==> config.mk <==
export PLATFORM = ihp-sg13g2
export DESIGN_NAME = irq_dispatch4
export DESIGN_NICKNAME = d
export VERILOG_FILES = /design/src/rtl/irq_pkg.sv /design/src/rtl/pri_enc4.sv /design/src/rtl/irq_dispatch4.sv
export SDC_FILE = /design/constraint.sdc
export NUM_CORES = 1
export LEC_CHECK = 0
export BUFFER_PORTS_ARGS = -buffer_cell sg13g2_buf_2
export CAP_MARGIN = 40
export CORE_UTILIZATION = 31
export CTS_CLUSTER_SIZE = 4
export DETAILED_ROUTE_END_ITERATION = 10
export GPL_TIMING_DRIVEN = 0
export HOLD_SLACK_MARGIN = 0.08
export PLACE_DENSITY = 0.51
export SLEW_MARGIN = 20
export SYNTH_ARGS = -nofsm -noshare
export SYNTH_HDL_FRONTEND = slang
export SYNTH_HIERARCHICAL = 1
export SYNTH_SLANG_ARGS = --single-unit
==> constraint.sdc <==
create_clock -name clk -period 2.8 [get_ports clk]
set_clock_uncertainty 0.1 [all_clocks]
set_input_delay 0.56 -clock clk [delete_from_list [all_inputs] [get_ports clk]]
set_output_delay 0.56 -clock clk [all_outputs]
set_load 0.005 [all_outputs]
==> src/rtl/irq_pkg.sv <==
// Shared types and constants for the four-line interrupt dispatcher.
package irq_pkg;

  localparam int NUM_IRQ  = 4;
  localparam int IRQ_ID_W = 2;

  typedef enum logic [1:0] {
    IDLE    = 2'd0,
    PRESENT = 2'd1,
    HOLDOFF = 2'd2
  } disp_state_t;

  function automatic logic [NUM_IRQ-1:0] id_onehot(input logic [IRQ_ID_W-1:0] id);
    logic [NUM_IRQ-1:0] oh;
    oh = '0;
    oh[id] = 1'b1;
    return oh;
  endfunction

endpackage

==> src/rtl/pri_enc4.sv <==
// Four-input combinational priority encoder; req[3] has the highest priority.
module pri_enc4
  import irq_pkg::*;
(
  input  logic [NUM_IRQ-1:0]  req,
  output logic                any,
  output logic [IRQ_ID_W-1:0] code
);

  always_comb begin
    any  = |req;
    code = 2'b00;
    if (req[3])      code = 2'b11;
    else if (req[2]) code = 2'b10;
    else if (req[1]) code = 2'b01;
  end

endmodule

==> src/rtl/irq_dispatch4.sv <==
// Captures request edges into sticky pending bits and dispatches the highest
// enabled one over a valid/ack handshake, with a hold-off after each ack.
module irq_dispatch4
  import irq_pkg::*;
#(
  parameter int HOLDOFF_CYC = 1
) (
  input  logic                clk,
  input  logic                rst_n,
  input  logic [NUM_IRQ-1:0]  irq,
  input  logic [NUM_IRQ-1:0]  en,
  input  logic                int_ack,
  input  logic                ovf_clr,
  output logic                int_valid,
  output logic [IRQ_ID_W-1:0] int_id,
  output logic [NUM_IRQ-1:0]  pending,
  output logic [NUM_IRQ-1:0]  ovf
);

  generate
    if (HOLDOFF_CYC < 0 || HOLDOFF_CYC > 15) begin : g_bad_holdoff
      $error("irq_dispatch4: HOLDOFF_CYC must be in 0..15");
    end
  endgenerate

  localparam logic [3:0] HOLD_LOAD = (HOLDOFF_CYC == 0) ? 4'd0 : 4'(HOLDOFF_CYC - 1);

  disp_state_t        state;
  logic [3:0]         hold_cnt;
  logic [NUM_IRQ-1:0] irq_q;
  logic [NUM_IRQ-1:0] rise;
  logic [NUM_IRQ-1:0] ack_clr;
  logic [NUM_IRQ-1:0] ovf_set;
  logic [NUM_IRQ-1:0] pending_nxt;
  logic [NUM_IRQ-1:0] ovf_nxt;
  logic               enc_any;
  logic [IRQ_ID_W-1:0] enc_code;
  logic               ack_take;

  pri_enc4 u_enc (
    .req  (pending & en),
    .any  (enc_any),
    .code (enc_code)
  );

  // A bit being acked this edge is not "already pending" for overflow purposes,
  // and a fresh rise on it overrides the clear.
  always_comb begin
    rise        = irq & ~irq_q;
    ack_take    = (state == PRESENT) && int_ack;
    ack_clr     = ack_take ? id_onehot(int_id) : '0;
    ovf_set     = rise & pending & ~ack_clr;
    pending_nxt = (pending & ~ack_clr) | rise;
    ovf_nxt     = (ovf & {NUM_IRQ{~ovf_clr}}) | ovf_set;
  end

  always_ff @(posedge clk or negedge rst_n) begin
    if (!rst_n) begin
      irq_q   <= '0;
      pending <= '0;
      ovf     <= '0;
    end else begin
      irq_q   <= irq;
      pending <= pending_nxt;
      ovf     <= ovf_nxt;
    end
  end

  always_ff @(posedge clk or negedge rst_n) begin
    if (!rst_n) begin
      state     <= IDLE;
      hold_cnt  <= '0;
      int_valid <= 1'b0;
      int_id    <= '0;
    end else begin
      case (state)
        IDLE: begin
          if (enc_any) begin
            int_id    <= enc_code;
            int_valid <= 1'b1;
            state     <= PRESENT;
          end
        end
        PRESENT: begin
          if (int_ack) begin
            int_valid <= 1'b0;
            if (HOLDOFF_CYC == 0) begin
              state <= IDLE;
            end else begin
              hold_cnt <= HOLD_LOAD;
              state    <= HOLDOFF;
            end
          end
        end
        HOLDOFF: begin
          if (hold_cnt == 4'd0) state <= IDLE;
          else                  hold_cnt <= hold_cnt - 4'd1;
        end
        default: begin
          state     <= IDLE;
          int_valid <= 1'b0;
        end
      endcase
    end
  end

endmodule

## Word level (Yosys, flattened, before mapping)

Cells that the tools add are included.

- $add $sub $neg: 1
- Muxes and demuxes: 16
- Bitwise gates (word level): 12
- Equal/unequal tests: 6
- Reductions and logical operators: 10
- $lt $le $gt $ge: 2

Operators with widths:

| kind | number |
|---|---|
| $and A4 B4 Y4 | 6 |
| $mux W4 | 3 |
| $mux W2 | 5 |
| $reduce_and A3 Y1 | 3 |
| $ne A2 B2 Y1 const B | 4 |
| $not A4 Y4 | 2 |
| $or A4 B4 Y4 | 2 |
| $pmux W4 S2 | 1 |
| $pmux W2 S3 | 1 |
| $logic_not A4 Y1 | 1 |
| $mux W1 | 4 |
| $reduce_or A4 Y1 | 1 |
| $sub A4 B1 Y4 const B | 1 |
| $lt A2 B3 Y1 const B | 1 |
| $pmux W1 S3 | 1 |
| $demux W1 S2 | 1 |
| $eq A2 B1 Y1 const B | 1 |
| $eq A2 B2 Y1 const B | 1 |
| $ge A2 B1 Y1 const B | 1 |
| $logic_and A1 B1 Y1 | 2 |
| $logic_not A2 Y1 | 1 |
| $not A1 Y1 | 2 |
| $reduce_and A2 Y1 | 1 |
| $reduce_bool A2 Y1 | 1 |

- Word-level logic and storage cells: 54
- Output and inout port bits: 11
- Bits in registers: 21
- Input port bits: 12

## Depth between registers and ports, before layout

Gate-level depths: netlist of the first run.

- Word-level depth: 8
- Depth in mapped cells: 6
- Depth with buffers taken out: 6

## Modules after synthesis

The synthesis of the first run kept the hierarchy.

Modules (own cells, without submodules):

| module | cells an instance | times used | area each (um2) |
|---|---|---|---|
| irq_dispatch4 | 89 | 1 | 1671.0 |
| pri_enc4 | 4 | 1 | 39.9 |

## Worst setup path before layout of the first run

OpenSTA, ideal clock, no wires.

- Kind: input -> register
- Start point: in en[2]
- End point: reg int_id[1]
- Required time: 2.578 ns
- Library setup time: 0.122 ns
- Cell stages on the path: 6
- Path buffers: 0
- Path slack: 1.442 ns
- Arrival: 1.136 ns
- Cell sequence: and2_1 -> or2_1 -> or3_1 -> nand2b_1 -> nor2_1 -> mux2_1

- Longest elaborated chain between the ends: 3
- Elaborated cells on any way between the ends: 5

Ends and longest elaborated chain:

| item | line | text |
|---|---|---|
| start: declaration | irq_dispatch4.sv:11 | `input logic [NUM_IRQ-1:0] en,` |
| $and A4 B4 Y4 | irq_dispatch4.sv:41 | `.req (pending & en),` |
| $mux W2 | pri_enc4.sv:14 | `else if (req[2]) code = 2'b10;` |
| $mux W2 | pri_enc4.sv:13 | `if (req[3]) code = 2'b11;` |
| named net enc_code[1] | irq_dispatch4.sv:37 | `logic [IRQ_ID_W-1:0] enc_code;` |
| end signal: assignment | irq_dispatch4.sv:79 | `int_id <= enc_code;` |
| end: declaration | irq_dispatch4.sv:15 | `output logic [IRQ_ID_W-1:0] int_id,` |

The timed path passes the listed nets, and every way through them passes these cells.
A chain may end at the register's enable or synchronous reset.

## Final worst setup path of the first run

- Start point: in en[2]
- End point: reg int_id[0]

- Longest elaborated chain between the ends: 3
- Elaborated cells on any way between the ends: 5

Ends and longest elaborated chain:

| item | line | text |
|---|---|---|
| $and A4 B4 Y4 | irq_dispatch4.sv:41 |  |
| $reduce_or A4 Y1 | pri_enc4.sv:11 | `any = \|req;` |
| named net enc_any | irq_dispatch4.sv:36 | `logic enc_any;` |
| $reduce_and A2 Y1 (no source line) | - |  |

The timed path passes the listed nets, and every way through them passes these cells.

==> impl_metrics.csv, run 1 <==
group,metric,value,unit
grt,grt_usage,0.03911,
timing,max_freq,761.0,MHz
detailed_routing,top_layer_used,"Metal4",
synth,synth.area.top_cells,"dfrbpq_1 60%, nand2b_1 6.4%, o21ai_1 6.4%",
setup_path,reg2reg_slack,1690,ps
clock_tree,cts_setup_buffers,0,
layout,layout.cells.non_filler,126,
timing,post-route-min-period,1314,ps
power_and_ir_drop,power_density,420.0,nW/um^2
setup_path,crit_fanout,2,
timing,timing.final.max_slew_violations,0,
synth,ys_top_cells_by_count,"21 x dfrbpq_1, 12 x nand2b_1, 12 x o21ai_1",
grt,grt_max_degree,9,
floorplanning,dieArea,11940,um^2
clock_tree,cts-htree-levels,2,
clock_tree,cts_sinks,21,
setup_path,reg2regPathDepth,6,
synth,synth_top_area_share,0.6013,
synth,ys_warn_count,4,
detailed_routing,drc,0,
detailed_routing,wirelength,2987,um
detailed_routing,wire_per_inst,23.71,um
timing,hold_viol,0,
grt,antenna_found_initial,0,
placement,place.gp.congestion,0.4854,
clock_tree,path_clk_slew,40,ps
power_and_ir_drop,ir_drop,1.403,mV
setup_path,reg2reg_from,"pending[3]$_DFF_PN0_",
setup_path,r2r_end,"int_id[0]$_DFFE_PN0P_",
layout,drive_gt1_frac,0.2540,
detailed_routing,wl_metal3,1382,um
placement,dp_hpwl,2281,um
setup_path,cp-start-kind,"primary input",
detailed_routing,drtPass1Iterations,4,
synth,ys_seq_elements,21,
detailed_routing,vias,702,
floorplanning,die_height,109.3,um
timing,rsz0062_at_grt,"no",
synth,ys_seq_area_frac,0.6013,
synth,postSynthAreaPerCell,18.40,um^2
setup_path,cp-end-kind,"flop",
clock_tree,clock_path_buffers,2,
timing,fin_crit_sh,0.4693,
layout,antenna_cells,0,
synth,syn_inst,93,
layout,final_util,0.3807,
run,maxCapViolCount,0,
clock_tree,cts_resized,0,
clock_tree,clk-insertion-delay-late,190,ps
setup_path,worstPathArrival,1300,ps
setup_path,crit_start,"en[2]",
setup_path,worstPathRequired,2780,ps
clock_tree,cts_buffers,5,
detailed_routing,via_per_inst,5.571,
placement,placedCellCount,118,
grt,grt_pass1_wl,4867,um
setup_path,endpoint,"int_id[0]$_DFFE_PN0P_",
timing,relSlewSlack,0.9062,
synth,syn_nets,105,
floorplanning,die_w,109.3,um
floorplanning,start_util,0.3223,
detailed_routing,route.metal4.wl,8,um
timing,worstMarginPinSlew,235.2,ps
floorplanning,ios,23,
synth,yosysMostFrequentCell,"dfrbpq_1",
clock_tree,root_buffer,"buf_4",
timing,whs,189.7,ps
grt,grt_pass1_vias,782,
status,outcome,"finished clean",
timing,tns,0,ps
detailed_routing,antenna_left,0,
floorplanning,row_count,19,
synth,synth_area_leader_cell,"dfrbpq_1",
layout,num-nets-final,137,
worst_hold_path,hp-class,"reg -> reg",
placement,portBuffers,22,
timing,drv_fanout,0,
setup_path,critPathKind,"in -> reg",
power_and_ir_drop,power.leakage,211.7,nW
grt,gr-total-overflow,0,
floorplanning,coreArea,5309,um^2
detailed_routing,drt-initial-drc-count,23,
synth,syn_area,1711,um^2
floorplanning,tap_cells,0,
timing,finalSetupViolations,0,
synth,ys.flop_type,"dfrbpq_1",
clock_tree,cts_tree,"done",
detailed_routing,wirelength_metal2,1596,um
clock_tree,hold_buffers,0,
layout,synthToLayoutAreaGrowth,18.13,%
synth,synth_cell_types,21,
## registers in the layout, indices dropped and copies added (netlist names)
| name | count |
|---|---|
| irq_q | 4 |
| hold_cnt | 4 |
| int_valid | 1 |
| pending | 4 |
| ovf | 4 |
| state | 2 |
| int_id | 2 |
## per-stage QoR
stage / instance area (um^2) / total power, mW / worst slack (ps)
finish: 2021 / 0.8489 / 1486
CTS: 2021 / 0.8597 / 1489
global placement: 1911 / 0.7128 / 1290
detailed placement: 1932 / 0.7182 / 1287
global route: 2021 / 0.8970 / 1440
floorplan: 1711 / 0.6379 / 1442
## logic make-up (layout without fill, tap and decap cells)
group,count (synthesis),in the layout,synth area share
muxes,3,3,0.03181
buffers and inverters,12,45,0.04348
DFF,21,21,0.6013
AOI/OAI and AO/OA,16,16,0.08800
and+or+nand+nor,41,41,0.2354
## worst min-delay path by stage
stage	cells past startpoint	start	to	slack, ps
3_3_place_gp	2	ovf[3]$_DFF_PN0_	ovf[3]$_DFF_PN0_	180
3_5_place_dp	2	ovf[3]$_DFF_PN0_	ovf[3]$_DFF_PN0_	180
4_1_cts	2	ovf[3]$_DFF_PN0_	ovf[3]$_DFF_PN0_	190
2_1_floorplan	2	hold_cnt[3]$_DFFE_PN0P_	hold_cnt[3]$_DFFE_PN0P_	170
6_report	2	ovf[2]$_DFF_PN0_	ovf[2]$_DFF_PN0_	190
5_1_grt	2	ovf[3]$_DFF_PN0_	ovf[3]$_DFF_PN0_	210
## worst max-delay path, cell delays in order
cell and delay, ps:
buf_2 50, and2_1 90, or2_1 80, or3_1 100
nand2b_1 80, nor2_1 140, mux2_1 190
## cell usage in the layout, fill, tap and decap left out, types with 4 or more instances in the layout
cell,Yosys,final
o21ai_1,12,12
and2_1,5,5
buf_2,0,22
buf_4,1,6
inv_1,11,14
nand2b_1,12,12
dfrbpq_1,21,21
or2_1,5,5
nor3_1,4,4
## per-layer routing
layer,GRT usage,vias to the layer above
Metal1,-,386
Metal2,0.09605,314
Metal3,0.06447,2
Metal4,0,0
Metal5,0,-
## final cells by class
class                   instances  area (um^2)
flip-flops and latches         21         1029
multi-input cells              60        607.8
clock inverters                 3        16.33
plain buffers                   1        14.52
repair buffers                 25        221.4
fillers                       356         3288
inverters                      11        59.88
clock buffers                   5        72.58
## report_power, final
group	internal, mW	switching, mW	total [mW]
clock network	0.0690	0.0696	0.139
registers	0.492	0.0366	0.529
logic	0.0984	0.0830	0.181
total	0.660	0.189	0.849
Note: power is estimated with default switching activity, not from simulation.
==> inputs of run 2 (changes only) <==
==> constraint.sdc (replaced) <==
create_clock -name clk -period 1.37 [get_ports clk]
set_clock_uncertainty 0.1 [all_clocks]
set_input_delay 0.274 -clock clk [delete_from_list [all_inputs] [get_ports clk]]
set_output_delay 0.274 -clock clk [all_outputs]
set_load 0.005 [all_outputs]
==> run 2 against run 1 <==
Net effect:
- critical path depth down 1
- sequential power increased by 100%
- sequential share of layout area shrank 1.6 points
- die area is the same
- combinational power increased by 110%
- worst setup slack got worse by 1200 ps
- non-clock buffer count grew 4
- register-to-register slack got worse by 1400 ps
- via count is 1.6% higher
- clock power grew 100%
- sequential cell count unchanged
- utilization is 1.2 points higher
==> impl_metrics.csv, run 2 (synthesis results as in run 1) <==
group,metric,value,unit
status,outcome,"finished clean",
setup_path,reg2regPathDepth,6,
clock_tree,cts_tree,"done",
layout,synthToLayoutAreaGrowth,21.95,%
timing,finalWorstSetupSlack,254.5,ps
grt,grt_usage,0.03971,
floorplanning,tap_cells,0,
setup_path,critPathKind,"reg -> reg",
grt,grt_max_degree,9,
setup_path,worstPathRequired,1350,ps
placement,dp_slack,142.9,ps
detailed_routing,wirelength_metal2,1639,um
power_and_ir_drop,ir_drop,2.866,mV
worst_hold_path,hp-class,"reg -> reg",
placement,place.gp.congestion,0.4854,
run,maxCapViolCount,0,
grt,grt_pass1_vias,797,
clock_tree,root_buffer,"buf_4",
detailed_routing,wl_metal3,1385,um
clock_tree,path_clk_slew,40,ps
layout,stdcell_area,2087,um^2
timing,rsz0062_at_grt,"no",
power_and_ir_drop,power_density,835.2,nW/um^2
detailed_routing,antenna_left,0,
layout,fillerInstances,349,
layout,antenna_cells,0,
clock_tree,cts_buffers,5,
worst_hold_path,hold_path_depth,2,
grt,gr-total-overflow,0,
timing,tns,0,ps
timing,post-route-min-period,1115,ps
layout,final_common_cell,"buf_2",
detailed_routing,via_per_inst,5.485,
setup_path,crit_fanout,3,
layout,num-nets-final,141,
placement,dp_hpwl,2281,um
setup_path,cp-start-kind,"flop",
detailed_routing,drtPass1Iterations,4,
detailed_routing,route.metal4.wl,8,um
clock_tree,cts_sinks,21,
placement,dpl_cell_area,1932,um^2
timing,max_freq,896.5,MHz
clock_tree,cts-htree-levels,2,
floorplanning,die_height,109.3,um
detailed_routing,wirelength,3033,um
detailed_routing,vias,713,
floorplanning,ios,23,
detailed_routing,drt-initial-drc-count,20,
timing,worstMarginPinSlew,237.9,ps
timing,hold_viol,0,
floorplanning,start_util,0.3223,
timing,fin_crit_sh,0.8142,
detailed_routing,drc,0,
floorplanning,row_count,19,
timing,drv_fanout,0,
timing,relSlewSlack,0.9051,
power_and_ir_drop,power.leakage,209.8,nW
detailed_routing,wire_per_inst,23.33,um
grt,antenna_found_initial,0,
layout,layout_common_cells,"22 x buf_2, 21 x dfrbpq_1, 14 x inv_1",
floorplanning,die_w,109.3,um
timing,finalSetupViolations,0,
clock_tree,clk-insertion-delay-late,190,ps
layout,drive_gt1_frac,0.2462,
grt,grt_pass1_wl,4968,um
floorplanning,coreArea,5309,um^2
clock_tree,clock_path_buffers,2,
floorplanning,dieArea,11940,um^2
setup_path,cp-end-kind,"flop",
timing,timing.final.max_slew_violations,0,
setup_path,worstPathArrival,1100,ps
placement,portBuffers,22,
run 2: final timing paths:
path	startpoint	end	slack, ps
worst max-delay path	pending[3]$_DFF_PN0_	int_id[0]$_DFFE_PN0P_	250
worst min-delay path	ovf[2]$_DFF_PN0_	ovf[2]$_DFF_PN0_	190
worst max register to register	pending[3]$_DFF_PN0_	int_id[0]$_DFFE_PN0P_	250
worst min register to register	ovf[2]$_DFF_PN0_	ovf[2]$_DFF_PN0_	190
max in group asynchronous	rst_n	ovf[2]$_DFF_PN0_	490
min in group asynchronous	rst_n	hold_cnt[3]$_DFFE_PN0P_	370
run 2: per-stage QoR:
step	hold WS, ps	std cells	util	total power [mW]
3_3_place_gp	177.5	115	0.3599	1.457
4_1_cts	194.6	130	0.3930	1.764
2_1_floorplan	166.4	93	-	1.304
3_5_place_dp	180.6	118	0.3640	1.468
6_report	189.7	130	0.3930	1.743
5_1_grt	213.4	130	0.3930	1.840
run 2: power by group:
group | switching [mW] | internal (mW)
clock network | 0.143 | 0.141
logic | 0.171 | 0.207
registers | 0.0748 | 1.01
total | 0.388 | 1.35
run 2: cell type report:
class	instances	area, um^2	share of cell area
Multi-Input combinational cell	60	607.8	0.2913
Clock buffer	5	72.58	0.03478
Buffer	1	14.52	0.006957
Sequential cell	21	1029	0.4930
Inverter	11	59.88	0.02870
Timing Repair Buffer	29	286.7	0.1374
Clock inverter	3	16.33	0.007826
run 2: routing by layer:
metal / track usage / up-vias / share of wire
Metal1: - / 394 / -
Metal2: 0.09806 / 317 / 0.54
Metal3: 0.06506 / 2 / 0.46
Metal4: 0 / 0 / 0.0026
Metal5: 0 / - / 0
run 2: critical path, cell delays in order, from the launching register on:
cell      delay [ps]
dfrbpq_1         210
and2_1           110
or2_1             80
or3_1            100
nand2b_1          80
nor2_1           140
mux2_1           190
run 2: timing repair:
item / 4_1_cts / 5_1_grt
hold endpoints to repair: 4 / 0
setup buffers: 0 / 0
gates resized for setup: 0 / 0
hold buffers: 4 / 0
==> inputs of run 3 (changes only) <==
==> constraint.sdc (replaced) <==
create_clock -name clk -period 1.05 [get_ports clk]
set_clock_uncertainty 0.1 [all_clocks]
set_input_delay 0.21 -clock clk [delete_from_list [all_inputs] [get_ports clk]]
set_output_delay 0.21 -clock clk [all_outputs]
set_load 0.005 [all_outputs]
==> run 3 against run 2 <==
Net effect:
- cell area increased by 3.7%
- sequential share of layout area fell by 1.6 points
- non-clock buffer count grew 9
- combinational power increased by 48%
- worst hold slack got worse by 50 ps
- routed wire length is 5.2% higher
- first-iteration DRC count increased by 15%
- critical path depth unchanged
- register-to-register slack got worse by 230 ps
- highest routed layer unchanged
==> impl_metrics.csv, run 3 (synthesis results as in run 1) <==
group,metric,value,unit
placement,portBuffers,22,
setup_path,worstPathRequired,1030,ps
clock_tree,clock_path_buffers,2,
grt,grt_pass1_vias,812,
run,maxCapViolCount,0,
floorplanning,tap_cells,0,
clock_tree,cts_sinks,21,
timing,post-route-min-period,1025,ps
floorplanning,die_height,109.3,um
timing,finalWorstSetupSlack,25.34,ps
placement,dp_hpwl,2281,um
setup_path,worstPathArrival,1010,ps
timing,tns,0,ps
layout,layout_common_cells,"22 x buf_2, 19 x dfrbpq_1, 14 x inv_1",
detailed_routing,vias,755,
worst_hold_path,hp-class,"in -> reg",
timing,worstMarginPinSlew,240.5,ps
layout,num-nets-final,150,
floorplanning,row_count,19,
status,outcome,"finished clean",
layout,synthToLayoutAreaGrowth,26.51,%
power_and_ir_drop,p_comb_frac,0.239,
floorplanning,dieArea,11940,um^2
setup_path,reg2reg_slack,30,ps
setup_path,cp-end-kind,"flop",
power_and_ir_drop,power.leakage,205.5,nW
grt,grt_pass1_wl,5083,um
power_and_ir_drop,p_clk_frac,0.158,
grt,grt_usage,0.04057,
layout,seq_area,1032,um^2
layout,stdcell_area,2165,um^2
clock_tree,cts_tree,"done",
power_and_ir_drop,power_density,1082,nW/um^2
timing,fin_crit_sh,0.9759,
detailed_routing,drtPass1Iterations,4,
clock_tree,path_clk_slew,40,ps
timing,hold_viol,0,
layout,multi_input_area,616.9,um^2
power_and_ir_drop,swShare,0.2270,
power_and_ir_drop,switching_power,531.9,uW
timing,finalSetupViolations,0,
timing,drv_fanout,0,
clock_tree,cts-htree-levels,2,
clock_tree,clk-insertion-delay-late,190,ps
layout,final_util,0.4077,
detailed_routing,antenna_left,0,
floorplanning,die_w,109.3,um
detailed_routing,wirelength,3190,um
timing,rsz0062_at_grt,"yes",
placement,place.gp.congestion,0.4854,
layout,fillerInstances,347,
layout,final_common_cell,"buf_2",
floorplanning,ios,23,
timing,timing.final.max_slew_violations,0,
detailed_routing,wire_per_inst,22.95,um
layout,drive_gt1_frac,0.2590,
setup_path,critPathKind,"reg -> reg",
clock_tree,cts_buffers,5,
setup_path,cp-start-kind,"flop",
detailed_routing,drc,0,
grt,gr-total-overflow,0,
detailed_routing,via_per_inst,5.432,
detailed_routing,drt-initial-drc-count,23,
power_and_ir_drop,ir_drop,3.560,mV
grt,grt_max_degree,9,
clock_tree,root_buffer,"buf_4",
power_and_ir_drop,p_seq_frac,0.604,
setup_path,crit_fanout,3,
grt,antenna_found_initial,0,
timing,max_freq,975.9,MHz
floorplanning,start_util,0.3223,
layout,antenna_cells,0,
timing,relSlewSlack,0.9041,
power_and_ir_drop,intPower,1.810,mW
floorplanning,coreArea,5309,um^2
placement,dp_slack,-113.1,ps
placement,dpl_cell_area,1932,um^2
-- run 3: changes by cell type in the layout (fill, tap and decap cells not counted) --
cell      previous run  this run
a21oi_2              0         1
dfrbpq_2             0         2
dfrbpq_1            21        19
a21oi_1              2         1
nor2_2               0         1
buf_1                3        12
nor2_1               2         1
-- run 3: worst paths after layout --
path	from	endpoint	cells past startpoint
hold reg to reg	ovf[2]$_DFF_PN0_	ovf[2]$_DFF_PN0_	2
max in group asynchronous	rst_n	ovf[2]$_DFF_PN0_	3
hold / removal	ovf_clr	ovf[2]$_DFF_PN0_	3
setup reg to reg	pending[2]$_DFF_PN0_	int_id[0]$_DFFE_PN0P_	6
setup / recovery	pending[2]$_DFF_PN0_	int_id[0]$_DFFE_PN0P_	6
min in group asynchronous	rst_n	hold_cnt[3]$_DFFE_PN0P_	2
-- run 3: power by group through the flow --
| stage | clock network, mW | logic, mW | registers (mW) |
|---|---|---|---|
| floorplan | 0 | 0.295 | 1.41 |
| finish | 0.369 | 0.559 | 1.41 |
| CTS | 0.383 | 0.541 | 1.42 |
| global placement | 0 | 0.484 | 1.42 |
| global route | 0.419 | 0.627 | 1.43 |
| detailed placement | 0 | 0.492 | 1.42 |
-- run 3: routing by layer --
layer	GRT usage	share of wire	wire (um)
Metal3	0.06536	0.44	1409
Metal5	0	0	0
Metal4	0	0.013	42
Metal2	0.1017	0.54	1738
-- run 3: critical path, cell delays in order, from the launching register on --
cell	delay [ps]
dfrbpq_2	190
and2_1	100
or2_1	80
or3_1	90
nand2b_1	90
nor2_2	90
mux2_1	170
-- run 3: area by class of cell --
cell class	instances	share of cell area
clock inverters	3	0.007544
repair buffers	38	0.1626
plain buffers	1	0.006706
multi-input cells	60	0.2850
clock buffers	5	0.03353
flip-flops and latches	21	0.4769
inverters	11	0.02766
-- run 3: repair_timing --
action / 4_1_cts / 5_1_grt
setup buffers: 4 / 6
pin swaps: 2 / 4
resized for setup: 3 / 1
setup endpoints to repair: 2 / 4
hold buffers: 4 / 0
endpoints found under the hold margin: 4 / 0
-- run 3: per-stage QoR --
| stage | hold WS (ps) | power, mW | cells |
|---|---|---|---|
| after floorplan | 142.2 | 1.701 | 93 |
| after global placement | 177.5 | 1.901 | 115 |
| after detailed placement | 180.6 | 1.915 | 118 |
| after CTS | 138.6 | 2.339 | 134 |
| after global routing | 150.5 | 2.481 | 139 |
| final | 139.5 | 2.343 | 139 |
